[src/rtl/ro_puf_pkg.sv]
// Shared defaults and FSM state encoding for the ring-oscillator PUF response path.
package ro_puf_pkg;
  localparam int CNT_W_DEF     = 16;
  localparam int RESP_BITS_DEF = 8;

  typedef enum logic [1:0] {
    ST_IDLE    = 2'd0,
    ST_COUNT   = 2'd1,
    ST_COMPARE = 2'd2,
    ST_HOLD    = 2'd3
  } state_e;
endpackage

[src/rtl/sync_edge.sv]
// Two-flop synchronizer with a registered previous-value stage for rise/fall detection.
module sync_edge (
  input  logic clk,
  input  logic rst,
  input  logic d,
  output logic q,
  output logic rise,
  output logic fall
);
  logic s1, s2, s3;

  always_ff @(posedge clk or posedge rst) begin
    if (rst) begin
      s1 <= 1'b0;
      s2 <= 1'b0;
      s3 <= 1'b0;
    end else begin
      s1 <= d;
      s2 <= s1;
      s3 <= s2;
    end
  end

  assign q    = s2;
  assign rise = s2 & ~s3;
  assign fall = ~s2 & s3;
endmodule

[src/rtl/ro_response_capture.sv]
// Counts two ring-oscillator edges per enable window and packs the A>B comparison
// results into a RESP_BITS response word with a valid/ack handshake.
module ro_response_capture
  import ro_puf_pkg::*;
#(
  parameter int CNT_W     = CNT_W_DEF,
  parameter int RESP_BITS = RESP_BITS_DEF
) (
  input  logic                 clk,
  input  logic                 rst,
  input  logic                 en_in,
  input  logic                 rs_in,
  input  logic                 ro_a,
  input  logic                 ro_b,
  input  logic                 resp_ack,
  output logic [RESP_BITS-1:0] resp,
  output logic                 resp_valid,
  output logic                 resp_tie,
  output logic                 overrun,
  output logic                 busy
);
  localparam int NSIG  = 4;
  localparam int IDX_W = (RESP_BITS > 1) ? $clog2(RESP_BITS) : 1;
  localparam logic [IDX_W-1:0] LAST_IDX = IDX_W'(RESP_BITS - 1);

  // lane order: 3 en, 2 rs, 1 ro_a, 0 ro_b
  logic [NSIG-1:0] sig_in, sig_s, sig_rise, sig_fall;
  assign sig_in = {en_in, rs_in, ro_a, ro_b};

  for (genvar g = 0; g < NSIG; g++) begin : g_sync
    sync_edge u_sync (
      .clk  (clk),
      .rst  (rst),
      .d    (sig_in[g]),
      .q    (sig_s[g]),
      .rise (sig_rise[g]),
      .fall (sig_fall[g])
    );
  end

  logic en_s, rs_s, a_s, b_s;
  logic en_rise, en_fall, rs_rise, a_rise, b_rise;
  assign en_s    = sig_s[3];
  assign rs_s    = sig_s[2];
  assign a_s     = sig_s[1];
  assign b_s     = sig_s[0];
  assign en_rise = sig_rise[3];
  assign en_fall = sig_fall[3];
  assign rs_rise = sig_rise[2];
  assign a_rise  = sig_rise[1];
  assign b_rise  = sig_rise[0];

  logic unused_sync;
  assign unused_sync = ^{en_s, a_s, b_s, sig_fall[2:0]};

  state_e state, state_n;
  logic [CNT_W-1:0] cnt_a, cnt_b;
  logic [IDX_W-1:0] bit_idx;

  always_ff @(posedge clk or posedge rst) begin
    if (rst) state <= ST_IDLE;
    else     state <= state_n;
  end

  // rs_s takes priority over any enable edge seen in the same cycle
  always_comb begin
    state_n = state;
    case (state)
      ST_IDLE:    if (en_rise && !rs_s) state_n = ST_COUNT;
      ST_COUNT:   if (rs_rise) state_n = ST_IDLE;
                  else if (en_fall && !rs_s) state_n = ST_COMPARE;
      ST_COMPARE: state_n = ST_HOLD;
      ST_HOLD:    if (rs_rise) state_n = ST_IDLE;
      default:    state_n = ST_IDLE;
    endcase
  end

  assign busy = (state == ST_COUNT) || (state == ST_COMPARE);

  always_ff @(posedge clk or posedge rst) begin
    if (rst) begin
      cnt_a <= '0;
      cnt_b <= '0;
    end else if (rs_rise) begin
      cnt_a <= '0;
      cnt_b <= '0;
    end else if (state == ST_COUNT) begin
      if (a_rise && cnt_a != '1) cnt_a <= cnt_a + CNT_W'(1);
      if (b_rise && cnt_b != '1) cnt_b <= cnt_b + CNT_W'(1);
    end
  end

  // An ack in the COMPARE cycle frees the word first, so the new bit starts the next one.
  logic                 hs, cmp_bit, cmp_tie;
  logic [RESP_BITS-1:0] resp_base;
  logic                 tie_base;
  assign hs        = resp_valid & resp_ack;
  assign cmp_bit   = cnt_a > cnt_b;
  assign cmp_tie   = cnt_a == cnt_b;
  assign resp_base = hs ? '0 : resp;
  assign tie_base  = hs ? 1'b0 : resp_tie;

  always_ff @(posedge clk or posedge rst) begin
    if (rst) begin
      resp       <= '0;
      resp_valid <= 1'b0;
      resp_tie   <= 1'b0;
      overrun    <= 1'b0;
      bit_idx    <= '0;
    end else begin
      if (hs) begin
        resp       <= '0;
        resp_valid <= 1'b0;
        resp_tie   <= 1'b0;
      end
      if (state == ST_COMPARE) begin
        if (resp_valid && !resp_ack) begin
          overrun <= 1'b1;
        end else begin
          resp     <= {resp_base[RESP_BITS-2:0], cmp_bit};
          resp_tie <= tie_base | cmp_tie;
          if (bit_idx == LAST_IDX) begin
            resp_valid <= 1'b1;
            bit_idx    <= '0;
          end else begin
            bit_idx <= bit_idx + IDX_W'(1);
          end
        end
      end
    end
  end
endmodule

[config.mk]
export PLATFORM = asap7
export DESIGN_NAME = ro_response_capture
export DESIGN_NICKNAME = d
export VERILOG_FILES = /design/src/rtl/ro_puf_pkg.sv /design/src/rtl/sync_edge.sv /design/src/rtl/ro_response_capture.sv
export SDC_FILE = /design/constraint.sdc
export NUM_CORES = 1
export LEC_CHECK = 0
export BUFFER_PORTS_ARGS = -buffer_cell BUFx2_ASAP7_75t_R
export CAP_MARGIN = 20
export CORE_MARGIN = 1.2
export CORE_UTILIZATION = 46
export CORNER = BC
export CTS_BUF_LIST = BUFx8_ASAP7_75t_R
export DETAILED_ROUTE_END_ITERATION = 8
export SETUP_SLACK_MARGIN = 50.0
export SYNTH_ARGS = -nofsm -noshare
export SYNTH_HDL_FRONTEND = slang
export SYNTH_HIERARCHICAL = 1
export SYNTH_MINIMUM_KEEP_SIZE = 0
export SYNTH_SLANG_ARGS = --single-unit
[constraint.sdc]
# times in ps, capacitances in fF
create_clock -name clk -period 280 [get_ports clk]
set_clock_uncertainty 5 [all_clocks]
set_input_delay 28 -clock clk [delete_from_list [all_inputs] [get_ports clk]]
set_output_delay 28 -clock clk [all_outputs]
set_load 1 [all_outputs]
==> results.md, run 1 <==
* Worst Setup End Kind: register
* Syn Area/Cell at about 0.15 um2
* NumNets Final at roughly 450
* Pwr Density at between 15,000 and 20,000 mW/mm2
* Post-route cell area at about 60 um2
* WL final at approximately 830 um
* Worst min path class: in2reg
* Commonest cells after routing, fill and taps aside: DFFASRHQNx1 (60), TIEHIx1 (60), INVx1 (46)
* Clock Path Buffers at 2
* Slowest CP cell: DFFASRHQNx1
* Initial Utilization at between 40% and 50%
* DP Area at about 55 um2
* First-pass GRT wire length at ~1400 um
* Fraction of layout cells with a size suffix above 1 at between 30% and 40%
* R2R Setup Slk at 50 ps
* M4 wire length at about 55 um
* Reg2Reg Depth at 8
* Die ar. at 159 um2
* Max Clk Rate at 4350 MHz
* R2r startpoint: cnt_b[0]
* GRT Util Overall at under 10%
* Worst-margin pin slew at between 100 and 150 ps
* Final min period at 230 ps
* # fillers at approximately 560
* Detail Placement HPWL at between 500 and 600 um
* Final Cycle Share at a little over 80%
* Outcome: completed
* M3 WL post-DR at approximately 410 um
* Port Buffers at 18
* CP Cell Sequence: OR4x1 > OR4x1 > BUFx3 > OAI21x1 > BUFx6f > OR5x1 > XOR2x2 > AND2x2
* Num rows at 37
* RR Endpoint: cnt_b[7]
* Worst EP arrival at 250 ps
* Clock insertion delay at the later pin of the skew report at roughly 40 ps
* Largest net degree at the start of global routing at 49
* Chip Height at between 10 and 15 um
* Wirelength per Cell at roughly 1.6 um
* First-pass DRT Iterations at 4
* Max VDD drop at ~7.5 mV
* Max-Cap Viols at 0
* # setup viols final at 0
* Initial DRC Count at 68
* RSZ-0062 raised after global routing: true
* Clk root buf: BUFx8
* Synthesized area at between 40 and 50 um2
* RePlAce Congestion at about 0.57
* Post-Syn Instances at 318
* Total Negative Setup Slacks at 0 ps
* Final ANT Viol Nets at 0
* Final hold vios at 0
* Crit path launch type: register
* WHS Endpoint: g_sync[0].u_sync/s1
* CTS buffer count at 9
* Kind of critical path: reg2reg
* Worst EP required at between 300 and 400 ps
* I/O pin cnt at 19
* Core Region at approximately 100 um2
* Number of global-route vias before repair at 2,982
* H-Tree Depth at 3
* Chip width at about 13 um
* CP Max Fanout at 5
* Avg Vias per Cell at 6.17
* Slew Limit Fails at 0
* Worst hold slack at around 5.1 ps
* Max-slew headroom at between 60% and 70%
* Leakage at around 34 nW
* Total gr overflow at 0
* Min-Delay Path Depth at 3
* Vias at 3,228
* CTS sink cnt at 60
* Cell mode on critical path: OR4x1
* Wl on M2 at between 300 and 400 um
* Syn. warnings at 36
* Antenna diodes at 0
* CTS tree: built
* Reg clk slew, reported paths at around 11 ps
* Crit path largest cell delay at between 40 and 50 ps
* Post-route DRC at 0
* Hold_sp: ro_b
* Area Overhead vs Synth at 24.1%
-- report_power, final --
group	total (W)	switching, W	leakage, nW	internal (W)
sequential	0.000343	0.0000358	6.52	0.000307
clock	0.000289	0.000133	1.71	0.000156
combinational	0.000342	0.000153	25.6	0.000189
-- critical path: cells and delay by family, from the launching register on --
| family | cells | cell delay [ps] |
|---|---|---|
| buffers and inverters | 2 | 34 |
| DFF | 1 | 43 |
| xor gates and xnor gates | 1 | 24 |
| and+or+nand+nor | 4 | 93 |
| AOI/OAI and AO/OA | 1 | 15 |
-- sequential cells by signal (all words and copies together) (netlist names) --
| name | count |
|---|---|
| resp_tie | 1 |
| g_sync.u_sync/q | 4 |
| resp_valid | 1 |
| cnt_b | 16 |
| cnt_a | 16 |
| bit_idx | 3 |
| overrun | 1 |
| g_sync.u_sync/s3 | 4 |
| state | 2 |
| g_sync.u_sync/s1 | 4 |
| resp | 8 |
-- worst max-delay path by stage --
stage,startpoint,to,cells past startpoint
after floorplan,cnt_b[2],cnt_b[14],6
after global placement,cnt_b[3],cnt_b[14],6
after detailed placement,cnt_a[2],cnt_a[9],6
after CTS,cnt_b[3],cnt_b[14],6
after global routing,cnt_b[3],cnt_b[7],8
final,cnt_b[0],cnt_b[7],8
-- layer usage --
| layer | track usage [%] | part of all wire, % | vias to the layer above |
|---|---|---|---|
| M6 | 0 | 0 | 0 |
| M4 | 2.21 | 6.6 | 22 |
| M1 | - | - | 1245 |
| M7 | 0 | 0 | - |
| M5 | 1.95 | 2.5 | 0 |
| M2 | 15.3 | 42 | 1817 |
| M3 | 13.0 | 49 | 144 |
-- final cells by class --
type / instances / area (um2) / area share (%)
clock inverter: 7 / 0.510 / 0.855
clock buffer: 9 / 1.57 / 2.64
sequential: 60 / 22.7 / 38.1
tap: 74 / 2.16 / 3.62
timing repair buffer: 74 / 6.12 / 10.3
tie: 60 / 2.62 / 4.40
inverter: 49 / 2.32 / 3.88
multi-input combinational: 190 / 21.6 / 36.2
-- repair_timing --
item                                   in CTS  in global routing
setup endpoints to repair                  18                  7
gates resized for setup                     0                  1
hold buffers                               10                  0
endpoints found under the hold margin      16                  0
pin swaps                                   4                  8
gates cloned                                0                  1
setup buffers                              17                  8
-- stage by stage --
stage	worst slack, ps	power [W]	cells	util (%)
after global routing	45.8	0.00101	523	58.8
after detailed placement	32.6	0.000661	471	53.8
after floorplan	26.8	0.000604	373	-
final	50.4	0.000974	523	58.8
after CTS	52.4	0.000967	514	58.1
after global placement	36.1	0.000660	471	53.8
Power figures use the tool's default switching activity.
==> run 2: changes to the inputs <==
--- a/config.mk
+++ b/config.mk
@@ -5,6 +5,7 @@
 export SDC_FILE = /design/constraint.sdc
 export NUM_CORES = 1
 export LEC_CHECK = 0
+export ABC_AREA = 1
 export BUFFER_PORTS_ARGS = -buffer_cell BUFx2_ASAP7_75t_R
 export CAP_MARGIN = 20
 export CORE_MARGIN = 1.2
@@ -12,6 +13,7 @@
 export CORNER = BC
 export CTS_BUF_LIST = BUFx8_ASAP7_75t_R
 export DETAILED_ROUTE_END_ITERATION = 8
+export PLACE_DENSITY = 0.67
 export SETUP_SLACK_MARGIN = 50.0
 export SYNTH_ARGS = -nofsm -noshare
 export SYNTH_HDL_FRONTEND = slang
==> constraint.sdc (replaced) <==
# times in ps, capacitances in fF
create_clock -name clk -period 194 [get_ports clk]
set_clock_uncertainty 5 [all_clocks]
set_input_delay 19.4 -clock clk [delete_from_list [all_inputs] [get_ports clk]]
set_output_delay 19.4 -clock clk [all_outputs]
set_load 1 [all_outputs]
==> run 2 against run 1 <==
- the run now ends with setup timing unresolved
- sequential power up 37%
- global-route usage increased by 0.91 points
- critical path depth up 1
- largest cell class is now multi-input gates
- largest power group is now combinational cells
==> results.md, run 2 <==
* Final Cycle Share at 106%
* Final ANT Viol Nets at 0
* Critical path buffers and inverters at 1
* Area Overhead vs Synth at 31.2%
* Wirelength per Cell at around 1.6 um
* Worst min path class: in2async
* Commonest cells after routing, fill and taps aside: BUFx3 (78), INVx1 (62), DFFASRHQNx1 (60), TIEHIx1 (60), NOR2x1 (47)
* Final min period at slightly above 200 ps
* Crit path launch type: register
* Worst EP required at approximately 220 ps
* Worst-margin pin slew at 104 ps
* Slew Limit Fails at 0
* Outcome: finished with violations
* Leakage at approximately 51 nW
* # fillers at 658
* Port Buffers at 18
* Final WS setup at -11.5 ps
* Worst Setup End Kind: register
* Synthesized area at between 60 and 70 um2
* Final cell count without fillers at 717
* First-pass DRT Iterations at 4
* Slowest CP cell: DFFASRHQNx1
* Crit path max-delay family: simple AND/OR/NAND/NOR gates
* Crit path largest cell delay at between 40 and 50 ps
* Total Negative Setup Slacks at -216 ps
* CP Cell Sequence: NOR2x2 > NAND2x2 > NOR3x2 > NAND3x2 > NOR2x2 > AOI21x1 > BUFx6f > OAI21x1 > NAND2x2
* Vias at between 4,000 and 5,000
* RSZ-0062 raised after global routing: true
* I/O pin cnt at 19
* Post-route DRC at 0
* Post-Syn Instances at between 400 and 500
* GRT Util Overall at 7.53%
* Syn. warnings at 36
* Num rows at 42
* WL final at 1120 um
* NumNets Final at about 640
* Initial Utilization at 47.2%
* Initial DRC Count at 67
* R2R Setup Slk at -12 ps
* Max-slew headroom at 67.6%
* Worst hold slack at 2.89 ps
* CP Max Fanout at 6
* Largest regs: cnt_a (16), cnt_b (16), resp (8)
* Antenna diodes at 0
* CTS tree: built
* Placed insts at 659
* Failing checks: setup timing
* Detail Placement HPWL at slightly above 800 um
* Syn Area/Cell at 0.137 um2
* Avg Vias per Cell at about 5.8
* Clk root buf: BUFx8
* Fraction of layout cells with a size suffix above 1 at 41.5%
* Max Clk Rate at 4870 MHz
* Worst EP arrival at between 200 and 250 ps
* Reg clk slew, reported paths at 12 ps
* Final hold vios at 0
* H-Tree Depth at 3
* Total gr overflow at 0
* Max-Cap Viols at 0
* Pwr Density at about 20,000 mW/mm2
* Leading cell type in the layout, fill and taps excluded: BUFx3
* Number of global-route vias before repair at between 4,000 and 5,000
* First-pass GRT wire length at between 1500 and 2000 um
* RePlAce Congestion at 0.549
* Chip width at about 14 um
* Max VDD drop at roughly 11 mV
* Clock insertion delay at the later pin of the skew report at 41 ps
* Largest net degree at the start of global routing at 23
* CTS sink cnt at 60
* Clock Path Buffers at 2
* Core Region at between 100 and 150 um2
* Chip Height at ~14 um
* Power Total at between 0.0015 and 0.002 W
* CTS buffer count at 9
* # setup viols final at 28
* Die ar. at roughly 200 um2
* Kind of critical path: reg2reg
[run 2: cell types whose count changed in the layout (fill, tap and decap cells not counted), moves of 14 or more]
cell	change
AO21x1	+22
XNOR2x2	-21
NAND3x1	+17
BUFx6f	+20
OAI21x1	+14
NAND2x2	+28
AOI21x1	+19
INVx1	+16
NOR2x1	+40
BUFx3	+33
OR3x1	-14
[run 2: tightest hold or removal path: cells and delay by family]
family	cells	cell delay, ps
buf+inv	4	51
[run 2: what timing repair did]
action | 4_1_cts | 5_1_grt
endpoints found under the hold margin | 18 | 0
setup endpoints to repair | 48 | 47
setup buffers | 17 | 9
hold buffers | 15 | 0
pin swaps | 16 | 11
resized for setup | 32 | 5
cloned | 1 | 0
[run 2: final cells by class]
cell class                      instances  area, um2  area share (%)
Multi-Input combinational cell        284       34.2            42.4
Sequential cell                        60       22.7            28.2
Timing Repair Buffer                  130       12.1            15.1
Inverter                               83       4.29            5.31
Tie cell                               60       2.62            3.25
Tap cell                               84       2.45            3.04
Clock buffer                           10       1.75            2.17
Clock inverter                          6      0.452           0.560
[run 2: per-stage QoR]
| stage | worst slack, ps | instance area [um2] | utilization, % |
|---|---|---|---|
| after global placement | -6.79 | 73.5 | 56.3 |
| after global routing | -19.4 | 80.7 | 61.9 |
| after detailed placement | -11.1 | 73.5 | 56.3 |
| after CTS | -11.3 | 79.8 | 61.2 |
| after floorplan | -40.9 | 64.9 | - |
| final | -11.5 | 80.7 | 61.9 |
[run 2: power by group]
group	internal (W)	total (W)	switching [W]
Combinational	0.000333	0.000686	0.000353
Sequential	0.000421	0.000470	0.0000488
Clock	0.000247	0.000446	0.000198
Total	0.00100	0.00160	0.000600
[run 2: routing by layer]
metal  vias up  track usage (%)  routed length [um]
M7           -                0                   0
M6           0                0                   0
M1        1681                -                   -
M5           0             2.34                  25
M2        2337             16.6                 416
M3         140             16.0                 611
M4          24             1.63                  63
[run 2: final timing paths]
path	end	from	depth (start not counted)
setup / recovery	cnt_b[10]	cnt_b[0]	9
hold / removal	g_sync[1].u_sync/q	rst	4
setup reg to reg	cnt_b[10]	cnt_b[0]	9
hold reg to reg	g_sync[2].u_sync/q	g_sync[2].u_sync/s1	1
max in group asynchronous	cnt_a[2]	rst	4
min in group clk	g_sync[1].u_sync/s1	ro_a	4
==> run 3: changes to the inputs <==
--- a/config.mk
+++ b/config.mk
@@ -9,11 +9,11 @@
 export BUFFER_PORTS_ARGS = -buffer_cell BUFx2_ASAP7_75t_R
 export CAP_MARGIN = 20
 export CORE_MARGIN = 1.2
-export CORE_UTILIZATION = 46
+export CORE_UTILIZATION = 50
 export CORNER = BC
 export CTS_BUF_LIST = BUFx8_ASAP7_75t_R
 export DETAILED_ROUTE_END_ITERATION = 8
-export PLACE_DENSITY = 0.67
+export PLACE_DENSITY = 0.71
 export SETUP_SLACK_MARGIN = 50.0
 export SYNTH_ARGS = -nofsm -noshare
 export SYNTH_HDL_FRONTEND = slang
==> run 3 against run 2 <==
- the flow still finishes with violations (setup timing)
- maximum frequency shrank 0.44%
- non-clock buffer count shrank 8
- combinational power grew 3.4%
- routed wire length shrank 2.5%
- clock power shrank 4%
- worst hold slack lost 1.0 ps
- worst setup slack lost 0.91 ps
- utilization grew 5.3 points
- global-route usage grew 0.24 points
- sequential power is essentially flat
- clock-buffer cell count shrank 1
- final cell count shrank 1.7%
- largest power group unchanged
- highest routed layer unchanged
==> results.md, run 3 (synthesized netlist as in run 2, its figures left out) <==
* Max VDD drop at between 20 and 25 mV
* Initial DRC Count at 60
* First-pass DRT Iterations at 4
* R2r startpoint: cnt_b[5]
* Vias at approximately 4,100
* Die ar. at 182 um2
* Clk root buf: BUFx8
* Core Region at 119 um2
* Chip width at about 13 um
* Largest regs: cnt_a (16), cnt_b (16), resp (8)
* Initial Utilization at between 50% and 60%
* Avg Vias per Cell at 5.86
* First-pass GRT wire length at roughly 1800 um
* Post-route DRC at 0
* Pwr Density at a little over 20,000 mW/mm2
* Max Clk Rate at between 4000 and 5000 MHz
* Final hold vios at 0
* Max-Cap Viols at 0
* Wl on M2 at ~400 um
* H-Tree Depth at 3
* Clock Path Buffers at 2
* Clock insertion delay at the later pin of the skew report at around 40 ps
* Reg clk slew, reported paths at between 10 and 15 ps
* Power Total at 0.00161 W
* WL final at 1090 um
* M3 WL post-DR at between 600 and 700 um
* Commonest cells after routing, fill and taps aside: BUFx3 (72), INVx1 (66), DFFASRHQNx1 (60), TIEHIx1 (60), NOR2x1 (49)
* Chip Height at about 13 um
* Worst-margin pin slew at approximately 120 ps
* Final WS setup at -12.4 ps
* Final cell count without fillers at between 700 and 800
* Worst Setup End Kind: register
* Post-layout util at about two thirds
* Area Overhead vs Synth at 30.0%
* Largest net degree at the start of global routing at between 40 and 50
* Wirelength per Cell at 1.54 um
* Final ANT Viol Nets at 0
* CTS tree: built
* Kind of critical path: reg2reg
* Final min period at between 200 and 250 ps
* Placed insts at 656
* CP Max Fanout at 6
* Antenna diodes at 0
* Total Negative Setup Slacks at -224 ps
* Crit path launch type: register
* Fraction of layout cells with a size suffix above 1 at between 40% and 50%
* Number of global-route vias before repair at ~4,000
* M4 wire length at 59 um
* Leading cell type in the layout, fill and taps excluded: BUFx3
* NumNets Final at approximately 630
* # setup viols final at 29
* Worst EP required at about 220 ps
* CTS buffer count at 9
* Leakage at between 40 and 50 nW
* CP Launch Point: cnt_b[5]
* RSZ-0062 raised after global routing: true
* RePlAce Congestion at 0.521
* Num rows at 40
* I/O pin cnt at 19
* Worst EP arrival at roughly 240 ps
* Failing checks: setup timing
* Max-slew headroom at 61.0%
* GRT Util Overall at between 7 and 8%
* Final Cycle Share at 106%
* Worst min path class: in2async
* Detail Placement HPWL at 819 um
* Port Buffers at 18
* Slew Limit Fails at 0
* Outcome: finished with violations
* CTS sink cnt at 60
* Total gr overflow at 0
## run 3: stage by stage
stage | area (um2) | hold slack [ps] | worst slack (ps)
after floorplan | 64.9 | 4.43 | -40.9
after global placement | 73.3 | 15.5 | -4.21
after detailed placement | 73.3 | 15.5 | -8.25
after CTS | 78.9 | 0.212 | -10.8
after global routing | 79.9 | 1.92 | -18.8
final | 79.9 | 1.84 | -12.4
## run 3: final timing paths
path,slack (ps),end,cells after the start
max in group asynchronous,133,resp_tie,4
hold / removal,2,g_sync[3].u_sync/s1,4
hold reg to reg,25,g_sync[2].u_sync/q,1
min in group clk,8,resp_valid,4
setup / recovery,-12,cnt_b[12],10
setup reg to reg,-12,cnt_b[12],10
## run 3: area by class of cell
type                    instances  area [um2]
repair buffers                122        11.3
clock inverters                 7       0.510
fillers                       583        39.0
flip-flops and latches         60        22.7
inverters                      83        4.18
multi-input cells             284        34.6
tie cells                      60        2.62
clock buffers                   9        1.57
well taps                      80        2.33
## run 3: layer usage
layer | global-route usage [%] | share of wire, % | up-vias
M5 | 2.59 | 2.5 | 0
M4 | 1.66 | 5.4 | 22
M6 | 0 | 0 | 0
M1 | - | - | 1660
M2 | 16.2 | 36 | 2295
M3 | 17.2 | 56 | 151
M7 | 0 | 0 | -
## run 3: worst max-delay path: stages, from the launching register on
cell         delay, ps
DFFASRHQNx1         45
NOR2x1              18
NAND2x1             20
NOR2x2              11
NAND3x1             14
NOR2x1              15
NAND3x1             12
OAI21x1             13
BUFx6f              21
NAND3x1             16
NAND2x2              7
## run 3: what timing repair did
action / in CTS / in global routing
hold buffers: 15 / 0
pin swaps: 15 / 10
setup buffers: 12 / 6
setup endpoints to repair: 48 / 48
hold endpoints to repair: 18 / 0
resized for setup: 23 / 6
gates cloned: 0 / 0
## run 3: where the power goes
part | internal (W) | switching [W] | total [W]
clock | 0.000226 | 0.000201 | 0.000427
combinational | 0.000349 | 0.000360 | 0.000709
sequential | 0.000421 | 0.0000495 | 0.000471
